==> src/rtl/instruction_fetch_responder_pkg.sv <==
// Shared definitions for the instruction fetch responder: FSM states and width helpers.
package instruction_fetch_responder_pkg;

  typedef enum logic [1:0] {
    IDLE    = 2'd0,
    FETCH   = 2'd1,
    RESPOND = 2'd2
  } state_e;

  // Index width for n entries; a single entry still needs one bit of storage.
  function automatic int unsigned idx_width(input int unsigned n);
    return (n > 1) ? $clog2(n) : 1;
  endfunction

  // Beat counters must be able to hold the value Beats itself.
  function automatic int unsigned cnt_width(input int unsigned beats);
    return $clog2(beats + 1);
  endfunction

endpackage

==> src/rtl/instruction_fetch_responder_rr_arb.sv <==
// Round-robin arbiter: grants the first requester after the last one served.
module instruction_fetch_responder_rr_arb
  import instruction_fetch_responder_pkg::*;
#(
  parameter  int unsigned NumIn     = 8,
  parameter  int unsigned DataWidth = 32,
  localparam int unsigned IdxW      = idx_width(NumIn)
) (
  input  logic                               clk_i,
  input  logic                               rst_ni,
  input  logic [NumIn-1:0]                   req_i,
  input  logic [NumIn-1:0][DataWidth-1:0]    data_i,
  input  logic                               advance_i,
  output logic [NumIn-1:0]                   gnt_o,
  output logic [IdxW-1:0]                    idx_o,
  output logic [DataWidth-1:0]               data_o
);

  // Last served index; resetting to the top entry makes requester 0 win first.
  logic [IdxW-1:0] last_q;

  // Scan cyclically from last_q+1. The grant stays locked while requesters hold
  // their request, because last_q only moves on an accepted handshake.
  always_comb begin
    int cand;
    logic found;
    cand   = 0;
    found  = 1'b0;
    gnt_o  = '0;
    idx_o  = '0;
    for (int k = 1; k <= int'(NumIn); k++) begin
      cand = int'(last_q) + k;
      if (cand >= int'(NumIn)) cand = cand - int'(NumIn);
      if (!found && req_i[cand]) begin
        found = 1'b1;
        idx_o = IdxW'(cand);
      end
    end
    if (found) gnt_o[idx_o] = 1'b1;
    data_o = data_i[idx_o];
  end

  // Priority pointer advances only when the granted request is taken.
  always_ff @(posedge clk_i or negedge rst_ni) begin
    if (!rst_ni)        last_q <= IdxW'(NumIn - 1);
    else if (advance_i) last_q <= idx_o;
  end

endmodule

==> src/rtl/instruction_fetch_responder.sv <==
// Serves instruction-cache line misses: arbitrates, fetches one instruction per beat
// from the shared instruction memory, and returns the assembled line to its requester.
module instruction_fetch_responder
  import instruction_fetch_responder_pkg::*;
#(
  parameter  int unsigned NumCus           = 8,
  parameter  int unsigned PcWidth          = 32,
  parameter  int unsigned EncInstWidth     = 32,
  parameter  int unsigned CachelineIdxBits = 1,
  localparam int unsigned Beats            = 1 << CachelineIdxBits,
  localparam int unsigned LineAddrW        = PcWidth - CachelineIdxBits
) (
  input  logic                                   clk_i,
  input  logic                                   rst_ni,
  input  logic [NumCus-1:0]                      ic_req_i,
  output logic [NumCus-1:0]                      ic_ready_o,
  input  logic [NumCus-1:0][LineAddrW-1:0]       ic_addr_i,
  output logic [NumCus-1:0]                      ic_valid_o,
  output logic [Beats-1:0][EncInstWidth-1:0]     ic_data_o,
  output logic                                   mem_req_o,
  input  logic                                   mem_gnt_i,
  output logic [PcWidth-1:0]                     mem_addr_o,
  input  logic                                   mem_rvalid_i,
  input  logic [EncInstWidth-1:0]                mem_rdata_i
);

  localparam int unsigned CntW = cnt_width(Beats);
  localparam int unsigned OwnW = idx_width(NumCus);

  typedef logic [LineAddrW-1:0]                 cache_addr_t;
  typedef logic [Beats-1:0][EncInstWidth-1:0]   cache_data_t;

  state_e      state_q, state_d;
  logic [OwnW-1:0] owner_q, owner_d;
  cache_addr_t line_addr_q, line_addr_d;
  logic [CntW-1:0] issue_cnt_q, issue_cnt_d, recv_cnt_q, recv_cnt_d;
  cache_data_t line_q, line_d;

  logic [NumCus-1:0] arb_gnt;
  logic [OwnW-1:0]   arb_idx;
  cache_addr_t       arb_addr;
  logic              hs;

  // Ready is withheld while busy and while reset is asserted.
  assign ic_ready_o = arb_gnt & {NumCus{(state_q == IDLE) && rst_ni}};
  assign hs         = |ic_ready_o;

  instruction_fetch_responder_rr_arb #(
    .NumIn     (NumCus),
    .DataWidth (LineAddrW)
  ) i_arb (
    .clk_i     (clk_i),
    .rst_ni    (rst_ni),
    .req_i     (ic_req_i),
    .data_i    (ic_addr_i),
    .advance_i (hs),
    .gnt_o     (arb_gnt),
    .idx_o     (arb_idx),
    .data_o    (arb_addr)
  );

  // Next-state and output logic for the IDLE -> FETCH -> RESPOND cycle.
  always_comb begin
    state_d     = state_q;
    owner_d     = owner_q;
    line_addr_d = line_addr_q;
    issue_cnt_d = issue_cnt_q;
    recv_cnt_d  = recv_cnt_q;
    line_d      = line_q;
    mem_req_o   = 1'b0;
    mem_addr_o  = '0;
    ic_valid_o  = '0;
    ic_data_o   = '0;
    unique case (state_q)
      IDLE: begin
        if (hs) begin
          owner_d     = arb_idx;
          line_addr_d = arb_addr;
          issue_cnt_d = '0;
          recv_cnt_d  = '0;
          state_d     = FETCH;
        end
      end
      FETCH: begin
        // Address is fixed by issue_cnt_q, so it stays put until granted.
        mem_req_o = (issue_cnt_q < CntW'(Beats));
        if (mem_req_o)
          mem_addr_o = (PcWidth'(line_addr_q) << CachelineIdxBits) | PcWidth'(issue_cnt_q);
        if (mem_req_o && mem_gnt_i) issue_cnt_d = issue_cnt_q + CntW'(1);
        // Data returns in order, so the receive count is the beat index.
        if (mem_rvalid_i) begin
          for (int b = 0; b < int'(Beats); b++)
            if (recv_cnt_q == CntW'(b)) line_d[b] = mem_rdata_i;
          recv_cnt_d = recv_cnt_q + CntW'(1);
          if (recv_cnt_q == CntW'(Beats - 1)) state_d = RESPOND;
        end
      end
      RESPOND: begin
        ic_valid_o[owner_q] = 1'b1;
        ic_data_o           = line_q;
        state_d             = IDLE;
      end
      default: state_d = IDLE;
    endcase
  end

  // State registers; reset drops any line in flight.
  always_ff @(posedge clk_i or negedge rst_ni) begin
    if (!rst_ni) begin
      state_q     <= IDLE;
      owner_q     <= '0;
      line_addr_q <= '0;
      issue_cnt_q <= '0;
      recv_cnt_q  <= '0;
      line_q      <= '0;
    end else begin
      state_q     <= state_d;
      owner_q     <= owner_d;
      line_addr_q <= line_addr_d;
      issue_cnt_q <= issue_cnt_d;
      recv_cnt_q  <= recv_cnt_d;
      line_q      <= line_d;
    end
  end

  a_rvalid_state : assert property (@(posedge clk_i) disable iff (!rst_ni)
    mem_rvalid_i |-> (state_q == FETCH))
    else $fatal(1, "rvalid received outside FETCH");

  a_rvalid_cnt : assert property (@(posedge clk_i) disable iff (!rst_ni)
    mem_rvalid_i |-> (recv_cnt_q < issue_cnt_q))
    else $fatal(1, "rvalid without an outstanding beat");

  for (genvar g = 0; g < int'(NumCus); g++) begin : g_addr_chk
    a_addr_stable : assert property (@(posedge clk_i) disable iff (!rst_ni)
      (ic_req_i[g] && !ic_ready_o[g]) |=> $stable(ic_addr_i[g]))
      else $fatal(1, "cache address changed while waiting for ready");
  end

endmodule
==> config.mk <==
export PLATFORM = asap7
export DESIGN_NAME = instruction_fetch_responder
export DESIGN_NICKNAME = d
export VERILOG_FILES = /design/src/rtl/instruction_fetch_responder_pkg.sv /design/src/rtl/instruction_fetch_responder_rr_arb.sv /design/src/rtl/instruction_fetch_responder.sv
export SDC_FILE = /design/constraint.sdc
export NUM_CORES = 1
export LEC_CHECK = 0
export BUFFER_PORTS_ARGS = -buffer_cell BUFx4_ASAP7_75t_R
export CAP_MARGIN = 20
export CORE_MARGIN = 1
export CORE_UTILIZATION = 54
export CORNER = TC
export DETAILED_ROUTE_END_ITERATION = 12
export PLACE_DENSITY = 0.93
export SYNTH_ARGS = -nofsm -noshare
export SYNTH_HDL_FRONTEND = slang
export SYNTH_SLANG_ARGS = --single-unit
==> constraint.sdc <==
# times in ps, capacitances in fF
create_clock -name clk_i -period 989 [get_ports clk_i]
set_clock_uncertainty 15 [all_clocks]
set_input_delay 197.8 -clock clk_i [delete_from_list [all_inputs] [get_ports clk_i]]
set_output_delay 197.8 -clock clk_i [all_outputs]
set_load 5 [all_outputs]
==> impl_metrics.xml, run 1 <==
<?xml version="1.0" encoding="UTF-8"?>
<metrics>
  <group name="routing">
    <metric name="detailedRoute.firstIterationViolations" unit="">420</metric>
    <metric name="avgRoutedWirePerCell" unit="um">2.35</metric>
    <metric name="wl_m4" unit="um">682</metric>
    <metric name="m3RoutedLength" unit="um">1620</metric>
    <metric name="drc" unit="">0</metric>
    <metric name="detail_route.vias_per_cell" unit="">7.45</metric>
    <metric name="drt_wl_total" unit="um">3600</metric>
    <metric name="vias" unit="">11400</metric>
    <metric name="routedLengthm2" unit="um">1090</metric>
    <metric name="ant_nets" unit="">0</metric>
    <metric name="drt_first_pass_iters" unit="">4</metric>
  </group>
  <group name="final_layout">
    <metric name="area_growth_syn_to_layout" unit="%">36.1</metric>
    <metric name="fraction_of_final_layout_cells_sized_beyond_drive_strength_1" unit="%">37.5</metric>
    <metric name="final_nets" unit="">1706</metric>
    <metric name="antenna_cells_inserted" unit="">0</metric>
    <metric name="final_cell_mix" unit="">BUFx4_ASAP7_75t_R, AO21x1_ASAP7_75t_R, NOR2x1_ASAP7_75t_R</metric>
    <metric name="filler_cell_count" unit="">1157</metric>
    <metric name="layout.cells.most_common" unit="">BUFx4_ASAP7_75t_R</metric>
  </group>
  <group name="logic_synthesis">
    <metric name="share_of_synthesized_cell_area_in_full_adder_half_adder_and_majority_cells" unit="%">0</metric>
    <metric name="postSynthRegisterBits" unit="">107</metric>
    <metric name="post_synth_instance_area" unit="um2">122</metric>
    <metric name="synth_compound_area_share" unit="%">28.0</metric>
    <metric name="share_of_the_yosys_chip_area_belonging_to_registers" unit="%">33.2</metric>
    <metric name="synth_async_sr_flop_share" unit="%">100</metric>
    <metric name="leading_cell_types_by_total_area_after_synthesis" unit="">DFFASRHQNx1_ASAP7_75t_R, AO21x1_ASAP7_75t_R, NOR2x1_ASAP7_75t_R</metric>
    <metric name="synth_xor_area_share" unit="%">0.920</metric>
    <metric name="synth-simple-area-share" unit="%">30.6</metric>
    <metric name="gate_count_after_technology_mapping" unit="">979</metric>
    <metric name="ys_dominant_reg_cell" unit="">DFFASRHQNx1_ASAP7_75t_R</metric>
    <metric name="ys_types" unit="">39</metric>
    <metric name="dominant_combinational_cell_family_by_area_after_synthesis" unit="">simple AND/OR/NAND/NOR gates</metric>
    <metric name="synth_top_area_share" unit="%">33.2</metric>
    <metric name="synthesis.yosys.warnings" unit="">1</metric>
    <metric name="synthDominantAreaCellType" unit="">DFFASRHQNx1_ASAP7_75t_R</metric>
    <metric name="syn_avg_cell_area" unit="um2">0.125</metric>
  </group>
  <group name="die">
    <metric name="core.rowCount" unit="">55</metric>
    <metric name="die-height" unit="um">17.0</metric>
    <metric name="dieArea" unit="um2">290</metric>
    <metric name="core_area" unit="um2">222</metric>
    <metric name="floorplan.io_pins" unit="">405</metric>
    <metric name="chipWidth" unit="um">17.0</metric>
    <metric name="start_util" unit="%">54.9</metric>
  </group>
  <group name="critical_path">
    <metric name="critical_path_buf_inv_count" unit="">2</metric>
    <metric name="reg2regPathDepth" unit="">11</metric>
    <metric name="setup.worst_path.start_class" unit="">flip-flop</metric>
    <metric name="r2r_end" unit="">line_addr_q[0]$_DFFE_PN0P_</metric>
    <metric name="reg2reg_slack" unit="ps">286</metric>
    <metric name="cell_chain_critical_path" unit="">INVx3, AOI211x1, OR3x1, AND4x2, AND5x2, OAI21x1, NAND3x1, AND2x2, AND3x1, BUFx4</metric>
    <metric name="regToRegStartpoint" unit="">i_arb.last_q[1]$_DFFE_PN1P_</metric>
    <metric name="slowest_library_cell_on_the_worst_path" unit="">DFFASRHQNx1_ASAP7_75t_R</metric>
    <metric name="critPathArrivalTime" unit="ps">615</metric>
    <metric name="timing.critical_path.required" unit="ps">776</metric>
    <metric name="critical_path.max_fanout" unit="">33</metric>
    <metric name="slowest_delay" unit="ps">153</metric>
    <metric name="path_class" unit="">flip-flop to output port</metric>
    <metric name="crit_family" unit="">simple AND/OR/NAND/NOR gates</metric>
    <metric name="endpoint_kind" unit="">output port</metric>
  </group>
  <group name="timing">
    <metric name="setup_repair_after_global_routing_missed_its_margin" unit="">false</metric>
    <metric name="setup-violations-final" unit="">0</metric>
    <metric name="slew_headroom" unit="%">4.71</metric>
    <metric name="worst-slew-pin-transition" unit="ps">305</metric>
    <metric name="finalHoldViolCount" unit="">0</metric>
    <metric name="maxSlewViolCount" unit="">0</metric>
    <metric name="final_critical_period" unit="ps">828</metric>
    <metric name="final.period_utilization" unit="%">83.7</metric>
    <metric name="fin_tns_setup" unit="ps">0</metric>
    <metric name="fmaxAchievable" unit="GHz">1.21</metric>
  </group>
  <group name="clock_network">
    <metric name="cts_tree" unit="">built</metric>
    <metric name="postCtsResizedCells" unit="">0</metric>
    <metric name="max_clock_buf_depth" unit="">2</metric>
    <metric name="clk_pin_slew" unit="ps">31</metric>
    <metric name="clock_root_buffer" unit="">BUFx4_ASAP7_75t_R</metric>
    <metric name="cts.repair_timing.setup_buffer_count" unit="">0</metric>
    <metric name="cts_made_buffers" unit="">9</metric>
    <metric name="worst_skew_pair.late_latency" unit="ps">67</metric>
    <metric name="htreeDepth" unit="">3</metric>
    <metric name="hold_buffers" unit="">0</metric>
    <metric name="numClockSinks" unit="">107</metric>
  </group>
  <group name="global_route">
    <metric name="grt_max_degree" unit="">125</metric>
    <metric name="grt_util_all_layers" unit="%">14.6</metric>
    <metric name="grt_pass1_wl" unit="um">5400</metric>
    <metric name="gr-total-overflow" unit="">0</metric>
    <metric name="vias_in_the_first_global_route" unit="">10400</metric>
  </group>
  <group name="place">
    <metric name="globalplace.congestion" unit="">0.612</metric>
    <metric name="port-buffer-count" unit="">404</metric>
    <metric name="dp.final_hpwl" unit="um">2870</metric>
  </group>
  <group name="job">
    <metric name="drv_cap" unit="">0</metric>
  </group>
  <group name="hold_path">
    <metric name="worstHoldPathCells" unit="">2</metric>
    <metric name="timing.hold.worst.start" unit="">line_addr_q[10]$_DFFE_PN0P_</metric>
    <metric name="hp-class" unit="">flip-flop to flip-flop</metric>
    <metric name="whs_endpoint" unit="">line_addr_q[10]$_DFFE_PN0P_</metric>
  </group>
  <group name="run_status">
    <metric name="result_of_the_run" unit="">completed</metric>
  </group>
</metrics>
==> synthesized netlist by cell type (2+ instances only) <==
| master | number |
|---|---|
| OAI21x1_ASAP7_75t_R | 9 |
| OA21x2_ASAP7_75t_R | 34 |
| AO21x1_ASAP7_75t_R | 215 |
| NOR2x1_ASAP7_75t_R | 163 |
| AO221x1_ASAP7_75t_R | 13 |
| AO22x1_ASAP7_75t_R | 13 |
| XNOR2x2_ASAP7_75t_R | 5 |
| AOI21x1_ASAP7_75t_R | 8 |
| AO222x2_ASAP7_75t_R | 18 |
| BUFx3_ASAP7_75t_R | 19 |
| DFFASRHQNx1_ASAP7_75t_R | 107 |
| BUFx6f_ASAP7_75t_R | 4 |
| OR3x1_ASAP7_75t_R | 11 |
| NAND3x1_ASAP7_75t_R | 2 |
| AOI211x1_ASAP7_75t_R | 4 |
| AND3x1_ASAP7_75t_R | 144 |
| AND2x4_ASAP7_75t_R | 2 |
| AND2x2_ASAP7_75t_R | 18 |
| AO211x2_ASAP7_75t_R | 3 |
| AO32x1_ASAP7_75t_R | 2 |
| XOR2x2_ASAP7_75t_R | 2 |
| NOR3x1_ASAP7_75t_R | 4 |
| AND4x2_ASAP7_75t_R | 2 |
| AND4x1_ASAP7_75t_R | 12 |
| OA211x2_ASAP7_75t_R | 12 |
| NAND2x1_ASAP7_75t_R | 45 |
| OR2x2_ASAP7_75t_R | 4 |
| INVx1_ASAP7_75t_R | 21 |
| OR4x1_ASAP7_75t_R | 4 |
| BUFx2_ASAP7_75t_R | 70 |
==> worst reg2reg max path, stage delays in order (launching register included) <==
cell and delay, ps:
DFFASRHQNx1_ASAP7_75t_R 153, OR2x2_ASAP7_75t_R 56, XNOR2x2_ASAP7_75t_R 44, OR3x1_ASAP7_75t_R 39
AND4x2_ASAP7_75t_R 32, AND5x2_ASAP7_75t_R 35, OR4x1_ASAP7_75t_R 58, NAND2x2_ASAP7_75t_R 28
BUFx6f_ASAP7_75t_R 34, AO21x1_ASAP7_75t_R 147, AO21x1_ASAP7_75t_R 23, OA21x2_ASAP7_75t_R 22
==> sequential cells by signal, indices dropped and copies added, names as in the netlist <==
signal,flops
issue_cnt_q,2
owner_q,3
recv_cnt_q,2
state_q,2
i_arb.last_q,3
line_addr_q,31
line_q,64
==> worst max path at each step <==
| stage | from | endpoint | slack, ps | cells after the start |
|---|---|---|---|---|
| finish | i_arb.last_q[1]$_DFFE_PN1P_ | ic_ready_o[6] | 161 | 10 |
| CTS | i_arb.last_q[1]$_DFFE_PN1P_ | ic_ready_o[6] | 165 | 10 |
| global placement | ic_req_i[2] | ic_ready_o[6] | 207 | 11 |
| floorplan | ic_req_i[4] | ic_ready_o[7] | 245 | 11 |
| global route | i_arb.last_q[1]$_DFFE_PN1P_ | ic_ready_o[6] | 138 | 10 |
| detailed placement | ic_req_i[2] | ic_ready_o[6] | 202 | 11 |
==> routing by layer <==
metal  global-route usage (%)  vias to the layer above  part of all wire (%)
M1                          -                     4235                     -
M3                       27.6                     1096                    45
M4                       9.11                      202                    19
M2                       30.9                     5847                    30
M6                          0                        0                     0
M5                       4.44                        2                   5.7
M7                          0                        -                     0
==> cells by family after synthesis <==
logic type | count (synthesis)
compound gates | 332
xor+xnor | 7
buf+inv | 118
flops | 107
other cells | 1
simple gates | 414
==> per-stage QoR <==
step | setup WS (ps) | hold WS (ps) | instance area (um2) | instances | util [%]
3_5_place_dp | 202 | 57.6 | 164 | 1513 | 74.0
6_report | 161 | 55.9 | 166 | 1528 | 74.8
3_3_place_gp | 207 | 56.4 | 164 | 1513 | 74.0
2_1_floorplan | 245 | 51.7 | 127 | 1085 | -
4_1_cts | 165 | 56.1 | 166 | 1528 | 74.8
5_1_grt | 138 | 57.5 | 166 | 1528 | 74.8
==> layout make-up <==
class,count,area (um2),share of cell area (%)
multi-input cells,753,72.7,43.7
repair buffers,413,42.3,25.4
inverters,23,1.05,0.632
clock inverters,6,0.831,0.500
well taps,110,3.21,1.93
flip-flops and latches,107,40.6,24.4
tie cells,107,4.68,2.82
clock buffers,9,0.919,0.553
Power of run 1 is left out: the tool's default activity adds up to more than one toggle a clock period on the data nets, which glitch-free logic cannot reach.
==> run 2: changes to the inputs <==
- CORE_UTILIZATION: 54 -> 46
- PLACE_DENSITY: 0.93 -> 0.85
- clock period: 989 -> 750 ps (I/O delays scaled with it)
==> run 2 against run 1 <==
  * The run now ends with slew limit unresolved
  * Core utilization is 11 points lower
  * Flip-flop and latch count is the same
  * Critical endpoint is now ic_ready_o[7]
  * Global-route usage down 1.7 points
  * Critical path depth down 1
==> impl_metrics.xml, run 2 (synthesized netlist as in run 1, its figures left out) <==
<?xml version="1.0" encoding="UTF-8"?>
<metrics>
  <group name="die">
    <metric name="dieArea" unit="um2">334</metric>
    <metric name="floorplan.io_pins" unit="">405</metric>
    <metric name="start_util" unit="%">46.4</metric>
    <metric name="core_area" unit="um2">263</metric>
    <metric name="chipWidth" unit="um">18.3</metric>
    <metric name="core.rowCount" unit="">60</metric>
    <metric name="die-height" unit="um">18.3</metric>
  </group>
  <group name="critical_path">
    <metric name="slowest_delay" unit="ps">112</metric>
    <metric name="setup.worst_path.start_class" unit="">flip-flop</metric>
    <metric name="timing.critical_path.required" unit="ps">585</metric>
    <metric name="r2r_end" unit="">line_addr_q[27]$_DFFE_PN0P_</metric>
    <metric name="critical_path.most_common_cell" unit="">AND2x2_ASAP7_75t_R</metric>
    <metric name="path_class" unit="">flip-flop to output port</metric>
    <metric name="critical_path_buf_inv_count" unit="">1</metric>
    <metric name="critical_path_depth" unit="">9</metric>
    <metric name="cell_chain_critical_path" unit="">AND2x2, XNOR2x2, OR3x1, AND4x2, AND2x2, AND5x1, NOR2x1, AND3x1, BUFx4</metric>
    <metric name="regToRegStartpoint" unit="">i_arb.last_q[0]$_DFFE_PN1P_</metric>
    <metric name="reg2regPathDepth" unit="">11</metric>
    <metric name="critPathArrivalTime" unit="ps">549</metric>
    <metric name="endpoint_kind" unit="">output port</metric>
    <metric name="reg2reg_slack" unit="ps">86</metric>
    <metric name="worstSetupStartpoint" unit="">i_arb.last_q[0]$_DFFE_PN1P_</metric>
    <metric name="crit_family" unit="">simple AND/OR/NAND/NOR gates</metric>
    <metric name="slowest_library_cell_on_the_worst_path" unit="">DFFASRHQNx1_ASAP7_75t_R</metric>
    <metric name="critical_path.max_fanout" unit="">16</metric>
    <metric name="endpoint" unit="">ic_ready_o[7]</metric>
  </group>
  <group name="timing">
    <metric name="worst-slew-pin-transition" unit="ps">328</metric>
    <metric name="fmaxAchievable" unit="GHz">1.40</metric>
    <metric name="setup_repair_after_global_routing_missed_its_margin" unit="">false</metric>
    <metric name="fin_tns_setup" unit="ps">0</metric>
    <metric name="holdWs" unit="ps">56.1</metric>
    <metric name="final.period_utilization" unit="%">95.2</metric>
    <metric name="setup-violations-final" unit="">0</metric>
    <metric name="slew_headroom" unit="%">-2.63</metric>
    <metric name="maxSlewViolCount" unit="">28</metric>
    <metric name="finalHoldViolCount" unit="">0</metric>
    <metric name="final_critical_period" unit="ps">714</metric>
  </group>
  <group name="final_layout">
    <metric name="final_core_utilization" unit="%">63.6</metric>
    <metric name="max_reg_flops" unit="">64</metric>
    <metric name="area_growth_syn_to_layout" unit="%">37.2</metric>
    <metric name="final_nets" unit="">1715</metric>
    <metric name="final_cell_mix" unit="">BUFx4_ASAP7_75t_R, AO21x1_ASAP7_75t_R, NOR2x1_ASAP7_75t_R</metric>
    <metric name="postLayoutCellArea" unit="um2">167</metric>
    <metric name="layout.cells.most_common" unit="">BUFx4_ASAP7_75t_R</metric>
    <metric name="biggestRegsByFlops" unit="">line_q: 64 flops, line_addr_q: 31 flops</metric>
    <metric name="largest-register" unit="">line_q</metric>
    <metric name="fraction_of_final_layout_cells_sized_beyond_drive_strength_1" unit="%">38.0</metric>
    <metric name="antenna_cells_inserted" unit="">0</metric>
  </group>
  <group name="clock_network">
    <metric name="numClockSinks" unit="">107</metric>
    <metric name="clock_root_buffer" unit="">BUFx4_ASAP7_75t_R</metric>
    <metric name="worst_skew_pair.late_latency" unit="ps">69</metric>
    <metric name="cts_made_buffers" unit="">9</metric>
    <metric name="cts.repair_timing.setup_buffer_count" unit="">0</metric>
    <metric name="hold_buffers" unit="">0</metric>
    <metric name="postCtsResizedCells" unit="">0</metric>
    <metric name="max_clock_buf_depth" unit="">2</metric>
    <metric name="cts_tree" unit="">built</metric>
    <metric name="htreeDepth" unit="">3</metric>
    <metric name="clk_pin_slew" unit="ps">32</metric>
  </group>
  <group name="routing">
    <metric name="detailedRoute.firstIterationViolations" unit="">442</metric>
    <metric name="avgRoutedWirePerCell" unit="um">2.38</metric>
    <metric name="drt_wl_total" unit="um">3690</metric>
    <metric name="drc" unit="">0</metric>
    <metric name="vias" unit="">11200</metric>
    <metric name="detail_route.vias_per_cell" unit="">7.22</metric>
    <metric name="drt_first_pass_iters" unit="">5</metric>
    <metric name="ant_nets" unit="">0</metric>
  </group>
  <group name="global_route">
    <metric name="gr-total-overflow" unit="">0</metric>
    <metric name="grt_util_all_layers" unit="%">12.8</metric>
    <metric name="grt_pass1_wl" unit="um">5540</metric>
    <metric name="vias_in_the_first_global_route" unit="">10300</metric>
    <metric name="grt_max_degree" unit="">125</metric>
  </group>
  <group name="place">
    <metric name="postPlaceCellArea" unit="um2">165</metric>
    <metric name="dp.final_hpwl" unit="um">2900</metric>
    <metric name="globalplace.congestion" unit="">0.595</metric>
    <metric name="port-buffer-count" unit="">404</metric>
  </group>
  <group name="job">
    <metric name="drv_cap" unit="">0</metric>
  </group>
  <group name="run_status">
    <metric name="result_of_the_run" unit="">finished, violations left</metric>
    <metric name="violations" unit="">slew limit</metric>
  </group>
  <group name="hold_path">
    <metric name="hp-class" unit="">flip-flop to flip-flop</metric>
  </group>
</metrics>
run 2: changes by cell type in the layout (fill, tap and decap cells not counted):
| cell | delta |
|---|---|
| CKINVDCx5p33_ASAP7_75t_R | +1 |
| INVx3_ASAP7_75t_R | -1 |
| BUFx3_ASAP7_75t_R | +9 |
| BUFx10_ASAP7_75t_R | +1 |
| CKINVDCx6p67_ASAP7_75t_R | -1 |
| INVx8_ASAP7_75t_R | +1 |
run 2: per-layer routing:
layer	part of all wire (%)	global-route usage, %	wire, um
M2	33	27.8	1220
M3	44	23.0	1610
M4	17	8.01	632
M5	6.0	4.93	223
M6	0	0	0
M7	0	0	0
run 2: worst register-to-register path, stage delays in order, from the launching register on:
cell and delay, ps:
DFFASRHQNx1_ASAP7_75t_R 114, INVx2_ASAP7_75t_R 40, OA211x2_ASAP7_75t_R 54, OR3x1_ASAP7_75t_R 44, AND4x2_ASAP7_75t_R 36, AND5x2_ASAP7_75t_R 32, OR4x1_ASAP7_75t_R 51, NAND2x2_ASAP7_75t_R 26
BUFx6f_ASAP7_75t_R 35, AO21x1_ASAP7_75t_R 146, AO222x2_ASAP7_75t_R 31, OA21x2_ASAP7_75t_R 23
run 2: worst min-delay path by stage:
| stage | depth (start not counted) | to | startpoint |
|---|---|---|---|
| global route | 2 | line_addr_q[6]$_DFFE_PN0P_ | line_addr_q[6]$_DFFE_PN0P_ |
| global placement | 1 | owner_q[2]$_DFFE_PN0P_ | owner_q[2]$_DFFE_PN0P_ |
| finish | 2 | line_addr_q[5]$_DFFE_PN0P_ | line_addr_q[5]$_DFFE_PN0P_ |
| CTS | 2 | line_addr_q[4]$_DFFE_PN0P_ | line_addr_q[4]$_DFFE_PN0P_ |
| floorplan | 1 | owner_q[2]$_DFFE_PN0P_ | owner_q[2]$_DFFE_PN0P_ |
| detailed placement | 2 | line_addr_q[4]$_DFFE_PN0P_ | line_addr_q[4]$_DFFE_PN0P_ |
run 2: stage by stage:
| step | setup slack (ps) | cells |
|---|---|---|
| 5_1_grt | 26.9 | 1548 |
| 3_3_place_gp | 95.5 | 1532 |
| 3_5_place_dp | 86.3 | 1532 |
| 4_1_cts | 43.9 | 1548 |
| 2_1_floorplan | 102 | 1085 |
| 6_report | 36.3 | 1548 |
run 2: area by class of cell:
class	instances	area, um2
repair buffers	422	43.0
fillers	1405	95.8
tie cells	107	4.68
inverters	23	1.05
flip-flops and latches	107	40.6
well taps	120	3.50
clock inverters	6	0.875
multi-input cells	753	72.7
clock buffers	10	1.12
Power of run 2 is left out for the same reason.
